`src/rtl/gapu_job_sched.sv`:
```
// Round-robin job scheduler that time-shares one GAPU geometric-product core between N_REQ requesters.
// Optional run-time watchdog enabled by defining GAPU_SCHED_TIMEOUT_EN.
module gapu_job_sched #(
  parameter int N_REQ       = 4,
  parameter int ADDR_W      = 16,
  parameter int CYC_W       = 16,
  parameter int TIMEOUT_CYC = 2048
) (
  input  logic                    clk,
  input  logic                    rst,
  input  logic [N_REQ-1:0]        req_valid,
  output logic [N_REQ-1:0]        req_ready,
  input  logic [N_REQ*ADDR_W-1:0] req_a_base,
  input  logic [N_REQ*ADDR_W-1:0] req_b_base,
  input  logic [N_REQ*ADDR_W-1:0] req_c_base,
  output logic                    core_start,
  input  logic                    core_busy,
  input  logic                    core_done,
  output logic [ADDR_W-1:0]       core_a_base,
  output logic [ADDR_W-1:0]       core_b_base,
  output logic [ADDR_W-1:0]       core_c_base,
  output logic [N_REQ-1:0]        resp_valid,
  output logic                    resp_err,
  output logic [CYC_W-1:0]        resp_cycles,
  output logic                    sched_busy
);

  localparam int PTR_W = $clog2(N_REQ);

`ifdef GAPU_SCHED_TIMEOUT_EN
  localparam bit TIMEOUT_ON = 1'b1;
`else
  localparam bit TIMEOUT_ON = 1'b0;
`endif
  localparam logic [CYC_W-1:0] TIMEOUT_LIM = CYC_W'(TIMEOUT_CYC);

  typedef enum logic [1:0] {
    S_IDLE,
    S_LAUNCH,
    S_RUN,
    S_RESP
  } state_t;

  state_t           state;
  logic [PTR_W-1:0] rr_ptr;
  logic [PTR_W-1:0] cur_id;
  logic [PTR_W-1:0] win_id;
  logic [PTR_W-1:0] rr_next;
  logic             win_found;
  logic             accept;
  logic [CYC_W-1:0] run_cnt;
  logic [CYC_W-1:0] cnt_next;
  logic             timeout_hit;
  int               scan_idx;

  // Scan upward from rr_ptr, wrapping, and take the first pending requester.
  always_comb begin
    win_found = 1'b0;
    win_id    = '0;
    scan_idx  = 0;
    for (int i = 0; i < N_REQ; i++) begin
      scan_idx = int'(rr_ptr) + i;
      if (scan_idx >= N_REQ) scan_idx = scan_idx - N_REQ;
      if (!win_found && req_valid[scan_idx]) begin
        win_found = 1'b1;
        win_id    = PTR_W'(scan_idx);
      end
    end
  end

  assign accept  = (state == S_IDLE) && !core_busy && win_found;
  assign rr_next = (win_id == PTR_W'(N_REQ - 1)) ? '0 : win_id + 1'b1;

  always_comb begin
    req_ready = '0;
    if (accept && !rst) req_ready[win_id] = 1'b1;
  end

  // Count includes the current RUN cycle, so a done seen here reports it.
  assign cnt_next    = (&run_cnt) ? run_cnt : run_cnt + 1'b1;
  assign timeout_hit = TIMEOUT_ON && (cnt_next == TIMEOUT_LIM);

  always_ff @(posedge clk or posedge rst) begin
    if (rst) begin
      state       <= S_IDLE;
      rr_ptr      <= '0;
      cur_id      <= '0;
      run_cnt     <= '0;
      core_start  <= 1'b0;
      core_a_base <= '0;
      core_b_base <= '0;
      core_c_base <= '0;
      resp_valid  <= '0;
      resp_err    <= 1'b0;
      resp_cycles <= '0;
      sched_busy  <= 1'b0;
    end else begin
      core_start <= 1'b0;
      resp_valid <= '0;
      case (state)
        S_IDLE: begin
          if (accept) begin
            core_a_base <= req_a_base[win_id*ADDR_W +: ADDR_W];
            core_b_base <= req_b_base[win_id*ADDR_W +: ADDR_W];
            core_c_base <= req_c_base[win_id*ADDR_W +: ADDR_W];
            cur_id      <= win_id;
            rr_ptr      <= rr_next;
            core_start  <= 1'b1;
            sched_busy  <= 1'b1;
            state       <= S_LAUNCH;
          end
        end
        S_LAUNCH: begin
          run_cnt <= '0;
          state   <= S_RUN;
        end
        S_RUN: begin
          run_cnt <= cnt_next;
          // A done in the same cycle as the watchdog limit still counts as success.
          if (core_done) begin
            resp_cycles <= cnt_next;
            resp_err    <= 1'b0;
            resp_valid  <= N_REQ'(1) << cur_id;
            state       <= S_RESP;
          end else if (timeout_hit) begin
            resp_cycles <= cnt_next;
            resp_err    <= 1'b1;
            resp_valid  <= N_REQ'(1) << cur_id;
            state       <= S_RESP;
          end
        end
        S_RESP: begin
          sched_busy <= 1'b0;
          state      <= S_IDLE;
        end
        default: state <= S_IDLE;
      endcase
    end
  end

endmodule
```
`config.mk`:
```
export PLATFORM = asap7
export DESIGN_NAME = gapu_job_sched
export DESIGN_NICKNAME = d
export VERILOG_FILES = /design/src/rtl/gapu_job_sched.sv
export SDC_FILE = /design/constraint.sdc
export NUM_CORES = 1
export LEC_CHECK = 0
export BUFFER_PORTS_ARGS = -buffer_cell BUFx2_ASAP7_75t_R
export CORE_ASPECT_RATIO = 1.2
export CORE_MARGIN = 1.2
export CORE_UTILIZATION = 30
export CORNER = TC
export CTS_CLUSTER_DIAMETER = 8
export CTS_CLUSTER_SIZE = 20
export DETAILED_ROUTE_END_ITERATION = 8
export PLACE_DENSITY = 0.56
export RECOVER_POWER = 50
export SETUP_SLACK_MARGIN = 40.0
export SYNTH_ARGS = -nofsm -noshare
export SYNTH_HDL_FRONTEND = slang
export SYNTH_SLANG_ARGS = --single-unit
export TNS_END_PERCENT = 5
```
`constraint.sdc`:
```
# times in ps, capacitances in fF
create_clock -name clk -period 607 [get_ports clk]
set_clock_uncertainty 20 [all_clocks]
set_input_delay 91.05 -clock clk [delete_from_list [all_inputs] [get_ports clk]]
set_output_delay 91.05 -clock clk [all_outputs]
set_load 2 [all_outputs]
```
## Word level (Yosys, flattened, before mapping)

Cells that the tools add are included.

| cells by class | value |
|---|---|
| add/sub/neg operators | 9 |
| order comparisons | 10 |
| equality and inequality tests | 6 |
| shift-type cells | 4 |
| mux-type cells | 41 |
| reduce and logical (&&, ||, !) cells | 20 |

Operators by type and width:

| cell | count |
|---|---|
| indexed part select 64 x 7 -> 16 bit | 3 |
| < comparator 32 x 4 -> 1 bit, second input constant | 4 |
| two-way mux 32 bit | 4 |
| two-way mux 16 bit | 2 |
| case mux 16 bit (2 select lines) | 1 |
| two-way mux 1 bit | 17 |
| adder 16 x 1 -> 16 bit, second input constant | 1 |
| AND reduction 16 bit | 1 |
| two-way mux 2 bit | 7 |
| two-way mux 4 bit | 3 |
| subtractor 3 x 3 -> 4 bit, second input constant | 3 |
| greater-or-equal comparator 3 bit, second input constant | 3 |
| binary-select mux 1 bit (select 2 bit) | 4 |
| case mux 2 bit (4 select lines) | 1 |
| AND reduction 2 bit | 4 |
| logical AND 1 bit | 7 |
| adder 2 x 2 -> 3 bit, second input constant | 2 |
| == test 2 bit, second input constant | 3 |
| zero test 1 bit | 5 |
| != test 2 bit, second input constant | 2 |
| nonzero test 2 bit | 2 |
| left shift 1 x 2 -> 4 bit, first input constant | 1 |
| subtractor 2 x 3 -> 4 bit, second input constant | 1 |
| adder 2 x 1 -> 3 bit, second input constant | 1 |
| other kinds (8) | 8 |

| word-level totals | value |
|---|---|
| register bits | 93 |
| bits of input ports | 200 |

## Longest topological paths before layout

Gate-level depths: netlist of the first run.

| depth | value |
|---|---|
| depth after elaboration | 20 |
| depth in mapped cells | 9 |
| mapped depth without buffers | 5 |

## Worst setup path before layout of the first run

Ideal clock, no wire load.

| timing | value |
|---|---|
| path type | input-to-output |
| start point | in rst |
| end point | out req_ready[0] |
| arrival time | 462.1 ps |
| setup slack | 33.8 ps |
| cell stages on the path | 2 |
| cells stage by stage | INVx1 -> AND3x1 |

| on the way | value |
|---|---|
| cells in the longest elaborated chain, start to end | 3 |

Ends and longest elaborated chain:

| item | RTL line | text |
|---|---|---|
| start: declaration | 10 | `input logic rst,` |
| zero test 1 bit (no line) | - |  |
| logical AND 1 bit | 76 | `if (accept && !rst) req_ready[win_id] = 1'b1;` |
| two-way mux 4 bit | 76 |  |
| end: declaration | 12 | `output logic [N_REQ-1:0] req_ready,` |

No other way between the ends.

## Worst setup path after layout of the first run

| timing | value |
|---|---|
| start point | reg rr_ptr[1] |
| end point | out req_ready[3] |

| on the way | value |
|---|---|
| cells in the longest elaborated chain, start to end | 20 |
| elaborated cells between the ends (all ways) | 49 |

Ends and longest elaborated chain:

| item | RTL line | text |
|---|---|---|
| start: declaration | 45 | `logic [PTR_W-1:0] rr_ptr;` |
| start signal: assignment | 107 | `rr_ptr <= rr_next;` |
| parallel branches: the longest is 19 deep, another holds subtractor 3 x 3 -> 4 bit | - |  |
| two-way mux 4 bit (*) | 76 |  |

Every way passes the cells marked *. The select of a mux whose other input is x is not followed.

==> flow_summary_export.csv, run 1 <==
group,metric,value,unit
power,powerDensity,8040,mW/mm^2
global_route,grt_util_all_layers,8.66,%
clocking,cts_setup_buffers,0,
timing,slew_headroom,-20.2,%
logic_synthesis,synth_area_leaders,"DFFASRHQNx1 29%, AOI221x1 8.3%, AND4x1 8.2%",
timing,final-hold-violation-count,0,
final_layout,syn2layout_area_growth,20.2,%
setup_path,path_class,"flip-flop to output pin",
route,wirelength,3.71,mm
floorplanning,fp-row-count,80,
logic_synthesis,synth-seq-cells,92,
clocking,cts_buffer_depth,2,
timing,finalSetupTns,0,ps
global_route,grt_max_degree,130,
clocking,clkSinkCount,92,
final_layout,nNetsFinal,1407,
global_route,grt_pass1_vias,9753,
floorplanning,die_h,24.4,um
placement,routabilityCongestion,0.558,
clocking,clock_latency,58,ps
final_layout,final.fill_count,2060,
timing,setup_slack,107,ps
power,p_sw,545,uW
clocking,cts_resized,0,
clocking,cts_tree,"built",
setup_path,worst_ep_required_time,496,ps
placement,place_inst,1356,
floorplanning,core_area,394,sq um
min_path,hp-class,"flip-flop to flip-flop",
power,vdd_drop_max,2.75,mV
floorplanning,die_w,20.7,um
final_layout,drive_above_1_share,45.5,%
status,status,"finished, violations left",
setup_path,critPathArrivalTime,389,ps
placement,dp.final_hpwl,2.68,mm
route,drc_errors,0,
power,p_int,624,uW
route,vias_per_cell,7.78,
timing,rsz0062_at_grt,"no",
floorplanning,start_util,30.7,%
floorplanning,ioPinCount,275,
route,drtIter0Drc,362,
clocking,cts_hold_buf,0,
timing,min_period,500,ps
clocking,cts_buffers,9,
setup_path,reg2regPathDepth,6,
route,wire_per_inst,2.71,um
timing,tightestPinTransition,385,ps
logic_synthesis,yosysTopAreaCell,"DFFASRHQNx1",
logic_synthesis,async_flop_share,100,%
logic_synthesis,ys_seq_area_share,28.9,%
timing,max_freq,2000,MHz
route,vias,10700,
logic_synthesis,yosysWarnings,1,
logic_synthesis,synth_top_area_share,28.9,%
timing,finalSetupViolCount,0,
setup_path,rr_endpoint,"core_b_base[2]",
logic_synthesis,ys_types,32,
logic_synthesis,syn_area,121,sq um
power,seq_power_share,28.3,%
status,violations,"max-slew violations",
setup_path,crit_end,"req_ready[3]",
logic_synthesis,syn-mean-instance-area,0.130,sq um
setup_path,timing.rr.start,"rr_ptr[0]",
power,swShare,46.6,%
route,first_pass_iters,4,
run,cap_violations,0,
timing,drv_slew,40,
logic_synthesis,synth_most_common_cell,"BUFx2",
placement,portBuffers,273,
setup_path,reg2reg_setup_slack,163,ps
clocking,clkSlewWorstSetupHoldPaths,21,ps
setup_path,cp-start-kind,"flip-flop",
clocking,h-tree-depth,3,
timing,period_share,82.3,%
logic_synthesis,syn_inst,932,
floorplanning,dieArea,505,sq um
clocking,cts_root_buffer,"BUFx8",
power,clkPwrFrac,11.7,%
setup_path,startpoint,"rr_ptr[1]",
logic_synthesis,ys_top_cells_by_count,"112 x BUFx2, 100 x AND2x2, 97 x AND4x1",
setup_path,crit_path_max_fanout,29,
final_layout,final_cells,1372,
power,p_leak,103,nW
final_layout,diodes,0,
global_route,grt_overflow,0,
power,pwr-share-comb,60.0,%
setup_path,end_kind,"output pin",
placement,dp_slack,156,ps
global_route,grt_pass1_wl,5.53,mm
logic_synthesis,synth-main-ff-cell,"DFFASRHQNx1",
route,ant_nets,0,
[logic make-up after synthesis]
family                 Yosys count  synth area share [%]
XOR/XNOR                        13                  1.72
AO/OA/AOI/OAI                  266                  31.4
flip-flops                      92                  28.9
other                            2                0.0724
AND/OR/NAND/NOR                354                  27.5
buffers and inverters          205                  10.5
[final cells by class]
type | instances | area (sq um) | area share, %
Timing Repair Buffer | 292 | 21.8 | 15.0
Inverter | 86 | 3.79 | 2.61
Multi-Input combinational cell | 633 | 73.3 | 50.5
Clock inverter | 6 | 1.06 | 0.733
Tie cell | 93 | 4.07 | 2.80
Sequential cell | 92 | 34.9 | 24.0
Tap cell | 160 | 4.67 | 3.21
Clock buffer | 10 | 1.65 | 1.13
[registers in the layout, indices dropped and copies added (netlist names)]
name         flops
run_cnt         16
rr_ptr           2
sched_busy       1
core_c_base     16
core_b_base     16
core_a_base     16
core_start       1
cur_id           2
resp_cycles     16
state            2
resp_valid       4
[power by group through the flow]
| stage | Sequential (mW) | Clock (mW) | Combinational, mW |
|---|---|---|---|
| after floorplan | 0.319 | 0 | 0.582 |
| after global placement | 0.336 | 0 | 0.700 |
| after detailed placement | 0.336 | 0 | 0.705 |
| after CTS | 0.332 | 0.140 | 0.706 |
| after global routing | 0.337 | 0.145 | 0.739 |
| final | 0.331 | 0.136 | 0.701 |
[layer usage]
| metal | vias up | wire, um | GRT usage [%] |
|---|---|---|---|
| M7 | - | 0 | 0 |
| M6 | 0 | 0 | 0 |
| M5 | 2 | 246 | 3.61 |
| M4 | 169 | 446 | 4.92 |
| M3 | 647 | 1700 | 16.2 |
| M2 | 5905 | 1320 | 18.1 |
| M1 | 3954 | - | - |
[metrics by stage]
step | util, % | instance area [sq um] | hold slack [ps] | power [mW]
CTS | 36.9 | 145 | 36.7 | 1.18
global placement | 36.2 | 143 | 36.9 | 1.04
global route | 36.8 | 145 | 38.6 | 1.22
floorplan | - | 125 | 35.2 | 0.901
finish | 36.8 | 145 | 36.4 | 1.17
detailed placement | 36.2 | 143 | 37.3 | 1.04
[worst max-delay path, stage by stage, from the launching register on]
cell and delay (ps):
DFFASRHQNx1 82, INVx1 29, AO21x2 69, AOI221x1 84
AND3x1 39, BUFx2 23
[how the worst min path moves through the flow]
stage	startpoint	end	slack, ps	depth (start not counted)
global placement	resp_cycles[9]	resp_cycles[9]	37	1
detailed placement	resp_cycles[9]	resp_cycles[9]	37	1
CTS	resp_cycles[9]	resp_cycles[9]	37	1
floorplan	resp_cycles[8]	resp_cycles[8]	35	1
global route	resp_cycles[3]	resp_cycles[3]	39	1
finish	resp_cycles[11]	resp_cycles[11]	36	1
[placed cells by master, fill, tap and decap left out, types with 2 or more instances in the layout]
master         n
AND2x2       100
AND3x1        19
AND4x1        97
AO21x1         6
AO21x2         2
AO222x2       48
AO22x1         2
AOI21x1        9
AOI221x1      49
AOI22x1        5
BUFx2        276
BUFx3         13
BUFx6f         3
BUFx8          9
DFFASRHQNx1   92
INVx1         85
INVx4          2
NAND2x1        9
NOR2x1        53
OA211x2       50
OA21x2        16
OAI21x1       75
OR2x2         10
OR3x1         10
OR4x1         54
TIEHIx1       92
XNOR2x2       12
Power figures use the tool's default switching activity.
==> run 2, diff against run 1 <==
--- a/config.mk
+++ b/config.mk
@@ -13,7 +13,7 @@
 export CTS_CLUSTER_DIAMETER = 8
 export CTS_CLUSTER_SIZE = 20
 export DETAILED_ROUTE_END_ITERATION = 8
-export PLACE_DENSITY = 0.56
+export PLACE_DENSITY = 0.58
 export RECOVER_POWER = 50
 export SETUP_SLACK_MARGIN = 40.0
 export SYNTH_ARGS = -nofsm -noshare
==> constraint.sdc (replaced) <==
# times in ps, capacitances in fF
create_clock -name clk -period 430 [get_ports clk]
set_clock_uncertainty 20 [all_clocks]
set_input_delay 64.5 -clock clk [delete_from_list [all_inputs] [get_ports clk]]
set_output_delay 64.5 -clock clk [all_outputs]
set_load 2 [all_outputs]
==> run 2 against run 1 <==
The run still ends with max-slew violations unresolved. Cell area rose by 1.4%. Clock-buffer cell count did not move. Routed wire length rose by 0.70%. Sequential share of layout area fell by 0.34 points. Register-to-register slack got worse by 110 ps. Critical path depth did not move. Sequential power rose by 39%. Core utilization rose by 0.52 points. Cell count rose by 1.3%. Die area did not move. Setup slack got worse by 59 ps. Total power rose by 44%.
==> flow_summary_export.csv, run 2 (synthesis results as in run 1) <==
group,metric,value,unit
placement,routabilityCongestion,0.552,
placement,portBuffers,273,
setup_path,cp-start-kind,"flip-flop",
setup_path,worst_ep_required_time,346,ps
setup_path,reg2reg_setup_slack,54,ps
timing,drv_slew,93,
power,pwr-share-comb,61.1,%
final_layout,seqCellArea,34.9,sq um
global_route,grt_overflow,0,
min_path,hp-class,"primary input to flip-flop",
route,m3_length,1.74,mm
timing,final-hold-violation-count,0,
route,m2Wirelength,1.34,mm
power,clkPwrFrac,11.6,%
timing,finalSetupTns,0,ps
final_layout,layout_commonest_cell,"BUFx2",
global_route,grt_util_all_layers,8.68,%
route,ant_nets,0,
final_layout,nNetsFinal,1425,
timing,period_share,88.9,%
floorplanning,dieArea,505,sq um
route,vias,10800,
timing,max_freq,2620,MHz
final_layout,multiInputGateArea,73.3,sq um
final_layout,final_cell_mix,"276 x BUFx2, 100 x AND2x2, 97 x AND4x1",
clocking,cts_root_buffer,"BUFx8",
clocking,h-tree-depth,3,
placement,dp.final_hpwl,2.72,mm
floorplanning,ioPinCount,275,
run,cap_violations,0,
global_route,grt_pass1_wl,5.53,mm
clocking,clock_latency,59,ps
timing,setup_slack,47.8,ps
floorplanning,fp-row-count,80,
global_route,busiest_layer,"M2",
clocking,cts_buffers,9,
final_layout,diodes,0,
power,powerDensity,11400,mW/mm^2
timing,slew_headroom,-36.2,%
setup_path,path_class,"flip-flop to output pin",
clocking,clkSinkCount,92,
floorplanning,die_w,20.7,um
setup_path,reg2regPathDepth,6,
global_route,m2_usage,18.7,%
clocking,clkSlewWorstSetupHoldPaths,23,ps
route,drtIter0Drc,299,
placement,dp_slack,62.3,ps
clocking,cts_hold_buf,0,
power,p_int,901,uW
route,first_pass_iters,4,
route,routed-wl-m4,455,um
timing,finalSetupViolCount,0,
route,drc_errors,0,
setup_path,critPathArrivalTime,298,ps
final_layout,syn2layout_area_growth,21.9,%
min_path,worstHoldPathCells,3,
timing,rsz0062_at_grt,"yes",
power,p_leak,106,nW
global_route,m3_usage,16.5,%
route,wirelength,3.74,mm
power,seq_power_share,27.4,%
power,vdd_drop_max,4.20,mV
global_route,grt_max_degree,96,
global_route,grt_util_m4,4.49,%
timing,min_period,382,ps
setup_path,end_kind,"output pin",
floorplanning,start_util,30.7,%
global_route,grt_pass1_vias,9778,
timing,tightestPinTransition,436,ps
status,violations,"max-slew violations",
power,swShare,46.3,%
final_layout,drive_above_1_share,46.3,%
setup_path,crit_path_max_fanout,7,
floorplanning,die_h,24.4,um
clocking,cts_tree,"built",
clocking,cts_buffer_depth,2,
status,status,"finished, violations left",
route,vias_per_cell,7.78,
final_layout,final.fill_count,2040,
floorplanning,core_area,394,sq um
power,p_sw,778,uW
route,wire_per_inst,2.69,um
[run 2: area by class of cell]
type | instances | share of cell area (%)
tie | 93 | 2.76
timing repair buffer | 310 | 16.1
multi-input combinational | 633 | 49.8
sequential | 92 | 23.7
clock buffer | 10 | 1.12
clock inverter | 6 | 0.851
tap | 160 | 3.17
inverter | 86 | 2.57
[run 2: power by group through the flow]
| stage | registers, mW | clock network, mW | logic [mW] |
|---|---|---|---|
| after floorplan | 0.450 | 0 | 0.822 |
| final | 0.459 | 0.194 | 1.03 |
| after CTS | 0.461 | 0.197 | 1.02 |
| after global routing | 0.467 | 0.205 | 1.08 |
| after detailed placement | 0.467 | 0 | 1.02 |
| after global placement | 0.467 | 0 | 1.01 |
[run 2: per-layer routing]
| layer | share of wire, % | up-vias |
|---|---|---|
| M4 | 12 | 162 |
| M1 | - | 3990 |
| M2 | 36 | 5950 |
| M7 | 0 | - |
| M6 | 0 | 0 |
| M3 | 47 | 709 |
| M5 | 5.4 | 0 |
[run 2: timing repair]
item,4_1_cts,5_1_grt
pin swaps,0,1
endpoints found under the setup margin,3,4
cloned,0,0
setup buffers,1,6
gates resized for setup,0,0
[run 2: path summary, 6_finish.rpt]
check / start / to
max: rr_ptr[1] / req_ready[2]
min: req_a_base[41] / core_a_base[9]
max reg2reg: rr_ptr[1] / core_b_base[4]
min reg2reg: resp_cycles[12] / resp_cycles[12]
max in group asynchronous: rst / core_b_base[10]
min in group asynchronous: rst / core_c_base[9]
[run 2: critical path: stages (launching register included)]
cell	delay, ps
DFFASRHQNx1	79
AND2x2	33
AO21x2	31
AO221x2	50
AND3x1	23
BUFx2	21
[run 2: metrics by stage]
step           total power [mW]  hold slack [ps]  area [sq um]  util [%]  instances
4_1_cts                    1.68             25.1           147      37.3       1384
5_1_grt                    1.75             23.2           147      37.4       1390
2_1_floorplan              1.27             35.2           125         -       1023
3_3_place_gp               1.48             37.0           144      36.5       1367
3_5_place_dp               1.48             37.7           144      36.5       1367
6_report                   1.68             27.7           147      37.4       1390
==> run 3, diff against run 2 <==
--- a/config.mk
+++ b/config.mk
@@ -13,7 +13,7 @@
 export CTS_CLUSTER_DIAMETER = 8
 export CTS_CLUSTER_SIZE = 20
 export DETAILED_ROUTE_END_ITERATION = 8
-export PLACE_DENSITY = 0.58
+export PLACE_DENSITY = 0.53
 export RECOVER_POWER = 50
 export SETUP_SLACK_MARGIN = 40.0
 export SYNTH_ARGS = -nofsm -noshare
==> run 3 against run 2 <==
The run still ends with max-slew violations unresolved. Critical endpoint is now core_b_base[6]. Hold slack better by 1.8 ps. Global-route usage up 0.25 points. Via count about the same. Clock-buffer cell count unchanged. Largest cell class unchanged. Combinational power about the same. First-iteration DRC count down 8.4%. Die area unchanged. Setup slack worse by 3.6 ps. Critical path depth up 1. Total power up 0.76%. Largest power group unchanged. Register-to-register slack worse by 9.9 ps. Cell count up 0.94%.
==> flow_summary_export.csv, run 3 (synthesis results as in run 1) <==
group,metric,value,unit
setup_path,rr_endpoint,"core_b_base[6]",
min_path,hp-class,"primary input to flip-flop",
route,drtIter0Drc,274,
global_route,grt_pass1_wl,5.67,mm
setup_path,path_cells,"INVx2 > AO21x2 > BUFx6f > AO222x2 > OA211x2 > OR4x1",
route,vias,10800,
route,wirelength,3.89,mm
setup_path,end_kind,"flip-flop",
setup_path,slowest_delay,79,ps
floorplanning,ioPinCount,275,
final_layout,final_cell_mix,"276 x BUFx2, 99 x AND2x2, 97 x AND4x1",
setup_path,critPathArrivalTime,418,ps
final_layout,diodes,0,
setup_path,worst_ep_required_time,462,ps
global_route,grt_pass1_vias,9844,
route,m2Wirelength,1.40,mm
floorplanning,fp-row-count,80,
route,m3_length,1.87,mm
final_layout,nNetsFinal,1438,
timing,tightestPinTransition,320,ps
route,routed-wl-m4,414,um
power,vdd_drop_max,3.50,mV
clocking,clkSlewWorstSetupHoldPaths,21,ps
global_route,grt_max_degree,87,
timing,rsz0062_at_grt,"yes",
clocking,clkSinkCount,92,
floorplanning,dieArea,505,sq um
min_path,min_from,"req_a_base[43]",
timing,drv_slew,5,
route,first_pass_iters,4,
setup_path,crit_family,"compound AO/OA/AOI/OAI gates",
clocking,cts_root_buffer,"BUFx8",
run,cap_violations,0,
clocking,cts_buffer_depth,2,
route,wire_per_inst,2.77,um
placement,routabilityCongestion,0.547,
status,status,"finished, violations left",
timing,slew_headroom,-0.0601,%
timing,finalSetupViolCount,0,
setup_path,reg2regPathDepth,6,
setup_path,path_class,"flip-flop to flip-flop",
setup_path,cp_num_buf_inv,2,
global_route,grt_util_all_layers,8.93,%
route,ant_nets,0,
timing,period_share,89.7,%
power,p_leak,107,nW
setup_path,crit_path_max_fanout,68,
clocking,cts_hold_buf,0,
placement,portBuffers,273,
final_layout,final.fill_count,2066,
clocking,clock_latency,58,ps
floorplanning,core_area,394,sq um
min_path,min_to,"core_a_base[11]",
timing,finalSetupTns,0,ps
final_layout,layout_commonest_cell,"BUFx2",
route,drc_errors,0,
setup_path,crit_slowest_cell,"DFFASRHQNx1",
setup_path,timing.rr.start,"rr_ptr[1]",
status,violations,"max-slew violations",
setup_path,startpoint,"rr_ptr[1]",
min_path,worstHoldPathCells,3,
floorplanning,die_w,20.7,um
clocking,cts_tree,"built",
timing,min_period,386,ps
power,total_power,1.69,mW
timing,max_freq,2590,MHz
floorplanning,die_h,24.4,um
setup_path,reg2reg_setup_slack,44,ps
power,powerDensity,11400,mW/mm^2
route,vias_per_cell,7.70,
final_layout,syn2layout_area_growth,22.5,%
floorplanning,start_util,30.7,%
clocking,cts_buffers,9,
placement,dp.final_hpwl,2.80,mm
setup_path,cp-start-kind,"flip-flop",
global_route,grt_overflow,0,
timing,final-hold-violation-count,0,
final_layout,drive_above_1_share,46.8,%
clocking,h-tree-depth,3,
timing,holdWs,29.6,ps
## run 3: where the power goes
| part | total [mW] | internal [mW] | switching [mW] |
|---|---|---|---|
| clock | 0.186 | 0.0817 | 0.105 |
| sequential | 0.459 | 0.375 | 0.0843 |
| combinational | 1.05 | 0.452 | 0.595 |
## run 3: per-layer routing
metal	track usage (%)	vias to the layer above	share of wire (%)
M2	18.9	5929	36
M5	3.02	0	5.1
M7	0	-	0
M4	4.01	163	11
M3	17.8	687	48
M1	-	4023	-
M6	0	0	0
## run 3: stage by stage
stage	instance area [sq um]	worst slack, ps	util, %	std cells
after floorplan	125	74.0	-	1023
after global placement	144	72.3	36.6	1373
after detailed placement	144	69.2	36.6	1373
after CTS	147	29.3	37.3	1391
after global routing	148	35.4	37.6	1403
final	148	44.2	37.6	1403
## run 3: worst max-delay path by stage
stage,to,cells after the start
finish,core_b_base[6],6
global route,req_ready[1],6
CTS,req_ready[2],5
detailed placement,core_a_base[11],6
global placement,req_ready[3],6
floorplan,req_ready[0],2
## run 3: what timing repair did
action                     in CTS  in global routing
gates cloned                    0                  2
setup endpoints to repair       4                 19
setup buffers                   2                 10
resized for setup               0                  4
pin swaps                       0                  4
## run 3: worst min-delay path, stage by stage
cell and delay, ps:
BUFx2 15, AND4x1 14, OR4x1 31
## run 3: area by class of cell
cell class / instances / area [sq um] / area share [%]
Tie cell: 93 / 4.07 / 2.75
Sequential cell: 92 / 34.9 / 23.6
Multi-Input combinational cell: 635 / 73.6 / 49.7
Timing Repair Buffer: 321 / 24.6 / 16.6
Clock buffer: 10 / 1.65 / 1.11
Inverter: 86 / 3.81 / 2.57
Clock inverter: 6 / 0.787 / 0.532
Tap cell: 160 / 4.67 / 3.15
